==> src/rtl/pingpong_pkg.sv <==
// rtl/pingpong_pkg.sv - shared types and constants for the ping-pong write scheduler
package pingpong_pkg;

  typedef enum logic [1:0] {FREE, FILLING, READY} bank_state_t;

  typedef enum logic [1:0] {S_IDLE, S_FILL, S_DROP} fsm_t;

  localparam logic BANK_A = 1'b0;
  localparam logic BANK_B = 1'b1;

endpackage

==> src/rtl/pingpong_wr_ctrl_toggle_sync.sv <==
// rtl/pingpong_wr_ctrl_toggle_sync.sv - 2-flop toggle synchronizer with edge-detect pulse
module toggle_sync (
  input  logic clk,
  input  logic rst_n,
  input  logic tgl_i,
  output logic pulse_o
);

  // sync_q[0..1] are the metastability flops, sync_q[2] holds the previous synced level
  logic [2:0] sync_q;

  // shift the foreign toggle through the synchronizer chain
  always_ff @(posedge clk or negedge rst_n) begin
    if (!rst_n) begin
      sync_q <= '0;
    end else begin
      sync_q <= {sync_q[1:0], tgl_i};
    end
  end

  assign pulse_o = sync_q[1] ^ sync_q[2];

endmodule

==> src/rtl/pingpong_wr_ctrl.sv <==
// rtl/pingpong_wr_ctrl.sv - write-side bank scheduler for the two package buffers
module pingpong_wr_ctrl
  import pingpong_pkg::*;
#(
  parameter int DATA_WIDTH   = 8,
  parameter int PACKAGE_SIZE = 4864,
  parameter int CNT_WIDTH    = 14
) (
  input  logic                  rst_n,
  input  logic                  wr_clk,
  input  logic                  frame_start,
  input  logic                  pix_valid,
  input  logic [DATA_WIDTH-1:0] pix_data,
  input  logic                  rd_done_tgl_a,
  input  logic                  rd_done_tgl_b,
  output logic                  wr_en_a,
  output logic                  wr_en_b,
  output logic [DATA_WIDTH-1:0] din,
  output logic                  intr_req,
  output logic                  ready_bank,
  output logic                  overflow,
  output logic                  pkt_err,
  output logic [15:0]           pkt_cnt
);

  localparam logic [CNT_WIDTH-1:0] LAST_CNT = CNT_WIDTH'(PACKAGE_SIZE - 1);

  fsm_t                  state_q, state_d;
  bank_state_t           bank_q [2];
  bank_state_t           bank_d [2];
  logic [CNT_WIDTH-1:0]  cnt_q, cnt_d;
  logic                  nxt_q, nxt_d;
  logic                  cur_q, cur_d;
  logic                  first_q, first_d;
  logic                  pv_q;
  logic [1:0]            wr_en_q, wr_en_d;
  logic [DATA_WIDTH-1:0] din_q;
  logic                  ovf_q, ovf_d;
  logic                  perr_q, perr_d;
  logic [15:0]           pkt_cnt_q, pkt_cnt_d;
  logic [1:0]            rel;
  logic                  go;

  toggle_sync u_sync_a (.clk(wr_clk), .rst_n(rst_n), .tgl_i(rd_done_tgl_a), .pulse_o(rel[BANK_A]));
  toggle_sync u_sync_b (.clk(wr_clk), .rst_n(rst_n), .tgl_i(rd_done_tgl_b), .pulse_o(rel[BANK_B]));

  // next-state: bank selection, fill counting, release, and frame abort
  always_comb begin
    state_d   = state_q;
    bank_d[0] = bank_q[0];
    bank_d[1] = bank_q[1];
    cnt_d     = cnt_q;
    nxt_d     = nxt_q;
    cur_d     = cur_q;
    first_d   = first_q;
    wr_en_d   = 2'b00;
    ovf_d     = ovf_q;
    perr_d    = perr_q;
    pkt_cnt_d = pkt_cnt_q;
    go        = 1'b0;

    // a release only frees a bank whose registered state is READY
    for (int i = 0; i < 2; i++) begin
      if (rel[i] && bank_q[i] == READY) bank_d[i] = FREE;
    end

    if (frame_start) begin
      for (int i = 0; i < 2; i++) begin
        if (bank_q[i] == FILLING) bank_d[i] = FREE;
      end
      state_d   = S_IDLE;
      cnt_d     = '0;
      ovf_d     = 1'b0;
      perr_d    = 1'b0;
      pkt_cnt_d = '0;
    end else begin
      case (state_q)
        S_IDLE: begin
          if (pix_valid && !pv_q) begin
            if (bank_q[nxt_q] == FREE) begin
              cur_d = nxt_q;
              go    = 1'b1;
            end else if (bank_q[~nxt_q] == FREE) begin
              cur_d = ~nxt_q;
              go    = 1'b1;
            end
            if (go) begin
              bank_d[cur_d]  = FILLING;
              wr_en_d[cur_d] = 1'b1;
              cnt_d          = CNT_WIDTH'(1);
              state_d        = S_FILL;
            end else begin
              ovf_d   = 1'b1;
              state_d = S_DROP;
            end
          end
        end
        S_FILL: begin
          if (pix_valid) begin
            wr_en_d[cur_q] = 1'b1;
            if (cnt_q == LAST_CNT) begin
              bank_d[cur_q] = READY;
              cnt_d         = '0;
              pkt_cnt_d     = (pkt_cnt_q == 16'hFFFF) ? pkt_cnt_q : pkt_cnt_q + 16'd1;
              nxt_d         = ~cur_q;
              state_d       = S_IDLE;
              // the other bank stays first in line unless it leaves READY this cycle
              first_d       = (bank_q[~cur_q] == READY && !rel[~cur_q]) ? ~cur_q : cur_q;
            end else begin
              cnt_d = cnt_q + CNT_WIDTH'(1);
            end
          end else begin
            bank_d[cur_q] = FREE;
            perr_d        = 1'b1;
            cnt_d         = '0;
            state_d       = S_IDLE;
          end
        end
        S_DROP: begin
          if (!pix_valid) state_d = S_IDLE;
        end
        default: state_d = S_IDLE;
      endcase
    end
  end

  // state and registered output flops
  always_ff @(posedge wr_clk or negedge rst_n) begin
    if (!rst_n) begin
      state_q   <= S_IDLE;
      bank_q[0] <= FREE;
      bank_q[1] <= FREE;
      cnt_q     <= '0;
      nxt_q     <= BANK_A;
      cur_q     <= BANK_A;
      first_q   <= BANK_A;
      pv_q      <= 1'b0;
      wr_en_q   <= 2'b00;
      din_q     <= '0;
      ovf_q     <= 1'b0;
      perr_q    <= 1'b0;
      pkt_cnt_q <= '0;
    end else begin
      state_q   <= state_d;
      bank_q[0] <= bank_d[0];
      bank_q[1] <= bank_d[1];
      cnt_q     <= cnt_d;
      nxt_q     <= nxt_d;
      cur_q     <= cur_d;
      first_q   <= first_d;
      pv_q      <= pix_valid;
      wr_en_q   <= wr_en_d;
      din_q     <= pix_data;
      ovf_q     <= ovf_d;
      perr_q    <= perr_d;
      pkt_cnt_q <= pkt_cnt_d;
    end
  end

  assign wr_en_a    = wr_en_q[BANK_A];
  assign wr_en_b    = wr_en_q[BANK_B];
  assign din        = din_q;
  assign intr_req   = (bank_q[BANK_A] == READY) || (bank_q[BANK_B] == READY);
  assign ready_bank = (bank_q[BANK_A] == READY && bank_q[BANK_B] == READY) ? first_q
                                                                           : (bank_q[BANK_B] == READY);
  assign overflow   = ovf_q;
  assign pkt_err    = perr_q;
  assign pkt_cnt    = pkt_cnt_q;

endmodule
==> config.mk <==
export PLATFORM = ihp-sg13g2
export DESIGN_NAME = pingpong_wr_ctrl
export DESIGN_NICKNAME = d
export VERILOG_FILES = /design/src/rtl/pingpong_pkg.sv /design/src/rtl/pingpong_wr_ctrl_toggle_sync.sv /design/src/rtl/pingpong_wr_ctrl.sv
export SDC_FILE = /design/constraint.sdc
export NUM_CORES = 1
export LEC_CHECK = 0
export ABC_AREA = 1
export BUFFER_PORTS_ARGS = -buffer_cell sg13g2_buf_2
export CAP_MARGIN = 0
export CORE_ASPECT_RATIO = 1.25
export CORE_MARGIN = 35
export CORE_UTILIZATION = 51
export CTS_CLUSTER_SIZE = 5
export DETAILED_ROUTE_END_ITERATION = 16
export GPL_TIMING_DRIVEN = 0
export PLACE_DENSITY_LB_ADDON = 0.12
export SLEW_MARGIN = 30
export SYNTH_ARGS = -nofsm -noshare
export SYNTH_HDL_FRONTEND = slang
export SYNTH_SLANG_ARGS = --single-unit
==> constraint.sdc <==
create_clock -name wr_clk -period 1.5 [get_ports wr_clk]
set_clock_uncertainty 0.05 [all_clocks]
set_input_delay 0.15 -clock wr_clk [delete_from_list [all_inputs] [get_ports wr_clk]]
set_output_delay 0.15 -clock wr_clk [all_outputs]
set_load 0.03 [all_outputs]
==> impl_metrics.yaml, run 1 <==
timing:
  final_hold_viol_count: 0
  slew_viol_final: 0
  finalSetupViolations: 18
  slew_headroom_pct: 90.0
  period_needed_ns: 1.73
  worstMarginPinSlew_ns: 0.252
  rsz0062_at_grt: "yes"
  finalCritPeriodShare_pct: 115
  drv_fanout: 1
  fmax_mhz: 577
  setup_ws_ns: -0.232
clocking:
  clock_latency_ns: 0.33
  clkSlewWorstSetupHoldPaths_ns: 0.03
  clock-root-buffer: "buf_4"
  cts-buffers-inserted: 17
  clock-sinks: 58
  htree_levels: 4
  cts_tree: "built"
  cts_buffer_depth: 2
yosys:
  ys_top_cells_by_count: "58 x dfrbpq_1, 49 x nor2_1, 45 x nand2_1"
  synthTopCellsByArea: "dfrbpq_1 57%, nor2_1 7.2%, nand2_1 6.6%"
  synth_top_area_cell: "dfrbpq_1"
  syn_inst: 320
  syn-num-nets: 334
  yosys_warnings: 1
  yosys_most_used_dff: "dfrbpq_1"
  synth_seq_area_share_pct: 57.1
  ys_ff_latch: 58
  synth_area_um2: 4970
  synth_cell_type_count: 22
  avgSynthCellArea_um2: 15.5
  netlist.area_leader.share_pct: 57.1
  synth.most_common_cell: "dfrbpq_1"
worst_setup_path:
  cpPeakStageDelay_ns: 0.20
  critPathArrivalTime_ns: 1.89
  cp_max_fo: 3
  cp_top_family: "simple AND/OR/NAND/NOR gates"
  path_cells: "buf_1 -> buf_1 -> nand3_1 -> nor3_2 -> nand4_1 -> buf_2 -> nor3_2 -> nand4_1 -> nand2_1 -> nand2_1 -> nor2_1 -> nand2_1 -> nand2_1"
  worstSetupStartpointType: "flop"
  crit_type: "flop to flop"
  end_kind: "flop"
  crit_path_frequent_cell: "nand2_1"
  crit_buf_inv: 3
  critPathRequiredTime_ns: 1.66
  slowest_stage: "dfrbpq_2"
detailed_routing:
  routedWlPerCell_um: 24.6
  vias: 2746
  postRouteAntennaNets: 0
  first_pass_iters: 4
  wl_um: 12000
  routed_via_density: 5.66
  drt_iter0_markers: 197
  drc: 0
global_route:
  grt_max_degree: 17
  grt_use_total_pct: 5.10
  grt_pass1_wl_um: 16300
  grt_overflow: 0
  grt_pass1_vias: 2566
  antenna_found_initial: 0
die:
  num_io_pins: 44
  dieWidth_um: 158
  num_rows: 28
  dieHeight_um: 180
  start_util_pct: 53.5
  nWellTaps: 0
  fp.coreArea_um2: 9300
  die_area_um2: 28600
cells_and_area:
  final_core_util_pct: 73.8
  diodes: 0
  final_nets: 486
  fin_cells: 485
  area_growth_pct: 38.1
  drive_above_1_share_pct: 23.3
outcome:
  status: "finished with violations"
  violations: "fanout limit, setup timing"
hold_path:
  hp-class: "input pin to asynchronous set/reset pin"
power_and_ir_drop:
  power_density_nw_per_um2: 548
  combPwrFrac_pct: 6.3
  clock_power_share_pct: 36.1
  ir_drop_mv: 6.91
  p_sw_mw: 0.644
  total_leakage_power_nw: 199
  p_sw_share_pct: 17.1
  seq_power_share_pct: 57.6
  power.internal_mw: 3.12
run:
  cap_violations: 0
place:
  portBuffers: 42
  dp_hpwl_um: 7240
  routabilityCongestion: 0.500
  dp_cells: 379
## timing repair
| item | in CTS | in global routing |
|---|---|---|
| gates resized for setup | 15 | 31 |
| hold endpoints to repair | 12 | 0 |
| hold buffers | 12 | 0 |
| setup endpoints to repair | 19 | 28 |
| pin swaps | 11 | 20 |
| setup buffers | 29 | 50 |
## kinds of logic after synthesis
group	Yosys count	synth area share (%)
and+or+nand+nor	181	30.9
xor gates and xnor gates	2	0.584
DFF	58	57.1
buffers and inverters	50	5.95
AOI/OAI and AO/OA	29	5.43
## metal layers
layer   vias to the layer above  routed length [um]  track usage, %
Metal5                        -                   0               0
Metal4                        0                 702               0
Metal2                     1245                6780            13.4
Metal3                       92                4470            7.47
Metal1                     1409                   -               -
## cell type report
class | count | area, um^2
buffer | 6 | 78.0
clock buffer | 26 | 457
clock inverter | 6 | 32.7
fill | 409 | 2430
inverter | 44 | 245
multi-input combinational | 212 | 1950
sequential | 58 | 2850
timing repair buffer | 133 | 1260
## flip-flops by register name, indices dropped and copies added, names as in the netlist
name             count
pkt_cnt             16
cnt_q               14
din                  8
bank_q               4
u_sync_a.sync_q      3
u_sync_b.sync_q      3
state_q              2
wr_en_q              2
cur_q                1
first_q              1
nxt_q                1
overflow             1
pkt_err              1
pv_q                 1
## power by group through the flow
stage,Combinational (mW),Clock [mW],Sequential [mW]
detailed placement,0.173,0,2.19
global route,0.259,1.45,2.17
CTS,0.205,1.37,2.17
global placement,0.161,0,2.19
finish,0.239,1.36,2.17
floorplan,0.0701,0,2.21
## cells in the final DEF, fill, tap and decap left out, types with 5 or more instances in the layout
| cell type | instances |
|---|---|
| dfrbpq_2 | 5 |
| nand2b_1 | 7 |
| dfrbpq_1 | 53 |
| nor3_1 | 24 |
| nor2_2 | 5 |
| nand2_2 | 15 |
| dlygate4sd3_1 | 12 |
| buf_8 | 19 |
| nand3_1 | 25 |
| buf_1 | 80 |
| buf_2 | 51 |
| nand2_1 | 34 |
| nor2_1 | 44 |
| a21oi_1 | 8 |
| nand4_1 | 6 |
| inv_1 | 47 |
| o21ai_1 | 18 |
| nor3_2 | 12 |
## path summary, 6_finish.rpt
path	start	to	slack (ns)	cells past startpoint
worst max-delay path	pkt_cnt[0]	pkt_cnt[13]	-0.23	13
worst min-delay path	rst_n	first_q	0.08	2
worst max register to register	pkt_cnt[0]	pkt_cnt[13]	-0.23	13
worst min register to register	u_sync_b.sync_q[0]	u_sync_b.sync_q[1]	0.14	0
max in group asynchronous	rst_n	u_sync_b.sync_q[0]	0.78	4
min in group wr_clk	u_sync_b.sync_q[0]	u_sync_b.sync_q[1]	0.14	0
## metrics by stage
| step | total power, mW | area (um^2) | worst slack, ns | TNS [ns] | hold slack (ns) |
|---|---|---|---|---|---|
| floorplan | 2.28 | 4980 | 0.0401 | 0 | 0.132 |
| global placement | 2.35 | 5360 | -0.147 | -1.97 | 0.134 |
| detailed placement | 2.36 | 5480 | -0.312 | -4.56 | 0.136 |
| CTS | 3.74 | 6460 | -0.111 | -1.25 | 0.0780 |
| global route | 3.88 | 6870 | -0.369 | -4.40 | 0.0811 |
| finish | 3.76 | 6870 | -0.232 | -2.53 | 0.0800 |
## worst reg2reg max path: stages (launching register included)
cell and delay, ns:
dfrbpq_2 0.20, buf_1 0.08, buf_1 0.10, nand3_1 0.14
nor3_2 0.17, nand4_1 0.20, buf_2 0.13, nor3_2 0.11
nand4_1 0.18, nand2_1 0.07, nand2_1 0.05, nor2_1 0.06
nand2_1 0.05, nand2_1 0.04
Note: power is estimated with default switching activity, not from simulation.
==> run 2, diff against run 1 <==
--- a/config.mk
+++ b/config.mk
@@ -9,13 +9,11 @@
 export BUFFER_PORTS_ARGS = -buffer_cell sg13g2_buf_2
 export CAP_MARGIN = 0
 export CORE_ASPECT_RATIO = 1.25
-export CORE_MARGIN = 35
 export CORE_UTILIZATION = 51
 export CTS_CLUSTER_SIZE = 5
 export DETAILED_ROUTE_END_ITERATION = 16
 export GPL_TIMING_DRIVEN = 0
 export PLACE_DENSITY_LB_ADDON = 0.12
-export SLEW_MARGIN = 30
 export SYNTH_ARGS = -nofsm -noshare
 export SYNTH_HDL_FRONTEND = slang
 export SYNTH_SLANG_ARGS = --single-unit
==> impl_metrics.yaml, run 2 (synthesized netlist as in run 1, its figures left out) <==
global_route:
  grt_use_total_pct: 8.46
  grt_pass1_wl_um: 17000
  grt_max_degree: 17
  grt_pass1_vias: 2706
  grt_overflow: 0
  antenna_found_initial: 0
clocking:
  cts_buffer_depth: 2
  cts-buffers-inserted: 17
  clock-sinks: 58
  cts_tree: "built"
  htree_levels: 4
  clock-root-buffer: "buf_4"
  clkSlewWorstSetupHoldPaths_ns: 0.03
  clock_latency_ns: 0.33
worst_setup_path:
  critPathRequiredTime_ns: 1.66
  worstSetupStartpointType: "flop"
  critPathArrivalTime_ns: 1.87
  crit_type: "flop to flop"
  end_kind: "flop"
  cp_max_fo: 4
cells_and_area:
  diodes: 0
  area_growth_pct: 40.1
  multiInputGateArea_um2: 1980
  final_cell_mix: "91 x buf_1, 52 x dfrbpq_1, 48 x buf_2"
  drive_above_1_share_pct: 24.5
  fillers: 402
  final_core_util_pct: 74.9
  final_nets: 494
  largest_reg_flops: 16
  fin_cells: 493
  final_common_cell: "buf_1"
  finalInstanceArea_um2: 6970
  regArea_um2: 2850
outcome:
  status: "finished with violations"
  violations: "fanout limit, setup timing"
detailed_routing:
  drc: 0
  drt_iter0_markers: 215
  vias: 2788
  wl_um: 11000
  postRouteAntennaNets: 0
  routedWlPerCell_um: 22.3
  metal2Wirelength_um: 6290
  metal4RoutedLength_um: 848
  first_pass_iters: 4
  wl_metal3_um: 3810
  routed_via_density: 5.66
timing:
  fin_hold_ws_ns: 0.0612
  finalSetupViolations: 17
  fmax_mhz: 585
  slew_viol_final: 0
  setup_ws_ns: -0.211
  worstMarginPinSlew_ns: 0.276
  finalCritPeriodShare_pct: 114
  final.setup.tns_ns: -2.89
  slew_headroom_pct: 89.0
  drv_fanout: 1
  final_hold_viol_count: 0
  rsz0062_at_grt: "yes"
  period_needed_ns: 1.71
place:
  dp_cells: 379
  portBuffers: 42
  placed_cell_area_um2: 5480
  routabilityCongestion: 0.472
  dp_hpwl_um: 6550
power_and_ir_drop:
  power_density_nw_per_um2: 541
  clock_power_share_pct: 36.2
  combPwrFrac_pct: 6.3
  seq_power_share_pct: 57.5
  p_sw_share_pct: 17.1
  total_leakage_power_nw: 196
  p_sw_mw: 0.645
  power.internal_mw: 3.12
  ir_drop_mv: 6.19
die:
  dieHeight_um: 145
  die_area_um2: 17900
  nWellTaps: 0
  num_rows: 28
  num_io_pins: 44
  fp.coreArea_um2: 9300
  dieWidth_um: 123
  start_util_pct: 53.5
hold_path:
  hp-class: "input pin to asynchronous set/reset pin"
run:
  cap_violations: 0
[run 2: repair_timing]
item,4_1_cts,5_1_grt
gates resized for setup,32,20
hold buffers,12,0
gates cloned,0,0
hold endpoints to repair,12,0
endpoints found under the setup margin,19,29
pin swaps,18,23
setup buffers,54,33
[run 2: worst paths after layout]
check                                        start            endpoint  slack, ns  cells past startpoint
worst max register to register          pkt_cnt[0]          pkt_cnt[2]      -0.21                     14
min in group wr_clk             u_sync_b.sync_q[0]  u_sync_b.sync_q[1]       0.14                      0
max in group asynchronous                    rst_n  u_sync_a.sync_q[2]       0.78                      4
worst min register to register  u_sync_b.sync_q[0]  u_sync_b.sync_q[1]       0.14                      0
worst max-delay path                    pkt_cnt[0]          pkt_cnt[2]      -0.21                     14
worst min-delay path                         rst_n             first_q       0.06                      2
[run 2: critical path: stages (launching register included)]
cell and delay (ns):
dfrbpq_2 0.19, nand2_2 0.07, nor3_2 0.09, buf_2 0.10, nand3_1 0.16, nor3_2 0.11, nand3_1 0.16, nor3_2 0.11
nand3_1 0.12, nand2_2 0.09, nand2_2 0.08, buf_8 0.09, buf_1 0.08, nand2_2 0.04, nand2_1 0.04
[run 2: through the flow]
step	setup slack [ns]	total power, mW
2_1_floorplan	0.0401	2.28
3_3_place_gp	-0.154	2.35
3_5_place_dp	-0.345	2.36
4_1_cts	-0.112	3.76
5_1_grt	-0.310	3.90
6_report	-0.211	3.77
[run 2: layer usage]
layer / global-route usage, % / vias up / part of all wire [%]
Metal4: 1.38 / 2 / 7.7
Metal5: 0 / - / 0.23
Metal1: - / 1426 / -
Metal2: 23.6 / 1228 / 57
Metal3: 10.8 / 132 / 35
[run 2: area by class of cell]
class                           instances  area share [%]
Sequential cell                        58            40.9
Multi-Input combinational cell        212            28.5
Timing Repair Buffer                  141            18.8
Clock buffer                           26            6.56
Inverter                               44            3.62
Buffer                                  6            1.12
Clock inverter                          6           0.469
[run 2: power groups by stage]
stage	clock [mW]	combinational, mW	sequential (mW)
finish	1.36	0.238	2.17
global placement	0	0.158	2.19
floorplan	0	0.0701	2.21
global route	1.47	0.262	2.17
detailed placement	0	0.170	2.19
CTS	1.38	0.218	2.17
==> run 3, diff against run 2 <==
--- a/config.mk
+++ b/config.mk
@@ -9,11 +9,12 @@
 export BUFFER_PORTS_ARGS = -buffer_cell sg13g2_buf_2
 export CAP_MARGIN = 0
 export CORE_ASPECT_RATIO = 1.25
-export CORE_UTILIZATION = 51
+export CORE_UTILIZATION = 45
 export CTS_CLUSTER_SIZE = 5
 export DETAILED_ROUTE_END_ITERATION = 16
 export GPL_TIMING_DRIVEN = 0
 export PLACE_DENSITY_LB_ADDON = 0.12
+export REMOVE_ABC_BUFFERS = 1
 export SYNTH_ARGS = -nofsm -noshare
 export SYNTH_HDL_FRONTEND = slang
 export SYNTH_SLANG_ARGS = --single-unit
==> impl_metrics.yaml, run 3 (synthesized netlist as in run 1, its figures left out) <==
outcome:
  status: "finished with violations"
  violations: "fanout limit, setup timing"
detailed_routing:
  first_pass_iters: 4
  postRouteAntennaNets: 0
  routedWlPerCell_um: 21.3
  wl_metal3_um: 3870
  metal4RoutedLength_um: 263
  drc: 0
  routed_via_density: 5.62
  vias: 2527
  drt_iter0_markers: 156
  wl_um: 9600
  metal2Wirelength_um: 5460
global_route:
  antenna_found_initial: 0
  use_metal4_pct: 0.275
  grt_use_metal2_pct: 19.0
  grtUsagemetal3_pct: 10.3
  busiest_layer: "Metal2"
  grt_pass1_vias: 2542
  grt_use_total_pct: 7.17
  grt_overflow: 0
  grt_pass1_wl_um: 15800
  grt_max_degree: 17
hold_path:
  whs_endpoint: "pkt_err"
  min_from: "pix_valid"
  hp-class: "input pin to flop"
  holdPathStages: 3
die:
  dieWidth_um: 129
  num_rows: 30
  num_io_pins: 44
  start_util_pct: 46.9
  nWellTaps: 0
  dieHeight_um: 153
  die_area_um2: 19700
  fp.coreArea_um2: 10600
worst_setup_path:
  reg2reg_depth: 14
  r2r_end: "pkt_cnt[7]"
  timing.rr.start: "pkt_cnt[0]"
  r2r_slack_ns: -0.11
  worstSetupStartpointType: "flop"
  end_kind: "flop"
  critPathArrivalTime_ns: 1.77
  critPathRequiredTime_ns: 1.66
  crit_type: "flop to flop"
  cp_max_fo: 8
cells_and_area:
  final_cell_mix: "52 x dfrbpq_1, 50 x buf_2, 47 x inv_1, 47 x buf_1, 43 x nor2_1"
  final_nets: 460
  fillers: 541
  area_growth_pct: 32.6
  drive_above_1_share_pct: 27.8
  final_common_cell: "dfrbpq_1"
  largest_reg_flops: 16
  diodes: 0
  final_core_util_pct: 62.1
  finalInstanceArea_um2: 6600
clocking:
  clock_latency_ns: 0.33
  cts_tree: "built"
  cts-buffers-inserted: 17
  clkSlewWorstSetupHoldPaths_ns: 0.03
  cts_buffer_depth: 2
  htree_levels: 4
  clock-sinks: 58
  clock-root-buffer: "buf_4"
timing:
  slew_headroom_pct: 89.5
  setup_ws_ns: -0.112
  slew_viol_final: 0
  period_needed_ns: 1.61
  worstMarginPinSlew_ns: 0.265
  final_hold_viol_count: 0
  rsz0062_at_grt: "yes"
  finalCritPeriodShare_pct: 107
  fmax_mhz: 620
  drv_fanout: 1
  finalSetupViolations: 15
place:
  placed_cell_area_um2: 5480
  portBuffers: 43
  dp_hpwl_um: 6580
  post-place-ws_ns: -0.612
  routabilityCongestion: 0.456
power_and_ir_drop:
  ir_drop_mv: 5.37
  total_leakage_power_nw: 295
  power_density_nw_per_um2: 553
run:
  cap_violations: 0
## run 3: cell types whose count changed in the layout (fill, tap and decap cells not counted), moves of 2 or more
cell / delta
buf_1: -44
nand2_1: -6
nand2_2: +6
nor3_1: +3
nor3_2: -3
buf_16: -2
buf_2: +2
inv_1: +2
inv_2: -2
## run 3: layer usage
metal	vias up	share of wire, %
Metal4	2	2.7
Metal2	1121	57
Metal1	1346	-
Metal5	-	0.094
Metal3	58	40
## run 3: worst max path at each step
stage	to	slack, ns	startpoint	depth (start not counted)
6_report	pkt_cnt[7]	-0.11	pkt_cnt[0]	14
5_1_grt	pkt_cnt[7]	-0.23	pkt_cnt[0]	14
4_1_cts	pkt_cnt[12]	-0.12	pkt_cnt[1]	14
3_5_place_dp	pkt_cnt[12]	-0.61	pkt_cnt[0]	14
3_3_place_gp	cnt_q[13]	-0.37	frame_start	12
2_1_floorplan	pkt_cnt[13]	-0.10	pkt_cnt[0]	11
## run 3: layout make-up
| type | count | area [um^2] | area share (%) |
|---|---|---|---|
| multi-input cells | 212 | 1990 | 30.1 |
| inverters | 44 | 249 | 3.77 |
| repair buffers | 113 | 1080 | 16.4 |
| clock buffers | 17 | 392 | 5.94 |
| flip-flops and latches | 58 | 2850 | 43.2 |
| clock inverters | 6 | 32.7 | 0.495 |
## run 3: power breakdown
part / internal [mW] / total (mW) / switching, mW
logic: 0.0870 / 0.220 / 0.133
clock network: 0.813 / 1.26 / 0.448
registers: 2.14 / 2.17 / 0.0235
total: 3.04 / 3.65 / 0.604
## run 3: worst max-delay path, stage by stage, from the launching register on
cell	delay (ns)
dfrbpq_2	0.19
nand2_2	0.06
nor3_2	0.12
nand3_1	0.12
buf_2	0.11
nor3_2	0.08
nand3_1	0.13
nor3_2	0.11
nand3_1	0.12
nand2_2	0.06
buf_8	0.08
nand2_2	0.07
buf_8	0.11
nand2_1	0.04
nand2_1	0.04
## run 3: what timing repair did
| item | CTS | global route |
|---|---|---|
| hold buffers | 11 | 0 |
| endpoints found under the setup margin | 27 | 33 |
| pin swaps | 11 | 20 |
| gates resized for setup | 41 | 22 |
| endpoints found under the hold margin | 11 | 0 |
| gates cloned | 0 | 0 |
| setup buffers | 34 | 12 |
## run 3: stage by stage
stage                     cells  setup TNS, ns  power (mW)  hold slack, ns
after detailed placement    380         -15.45        2.36           0.134
after floorplan             314          -1.23        2.27           0.132
after global routing        450          -3.42        3.78          0.0530
final                       450          -1.30        3.65          0.0710
after CTS                   443          -1.67        3.66          0.0545
after global placement      357          -8.18        2.34           0.134
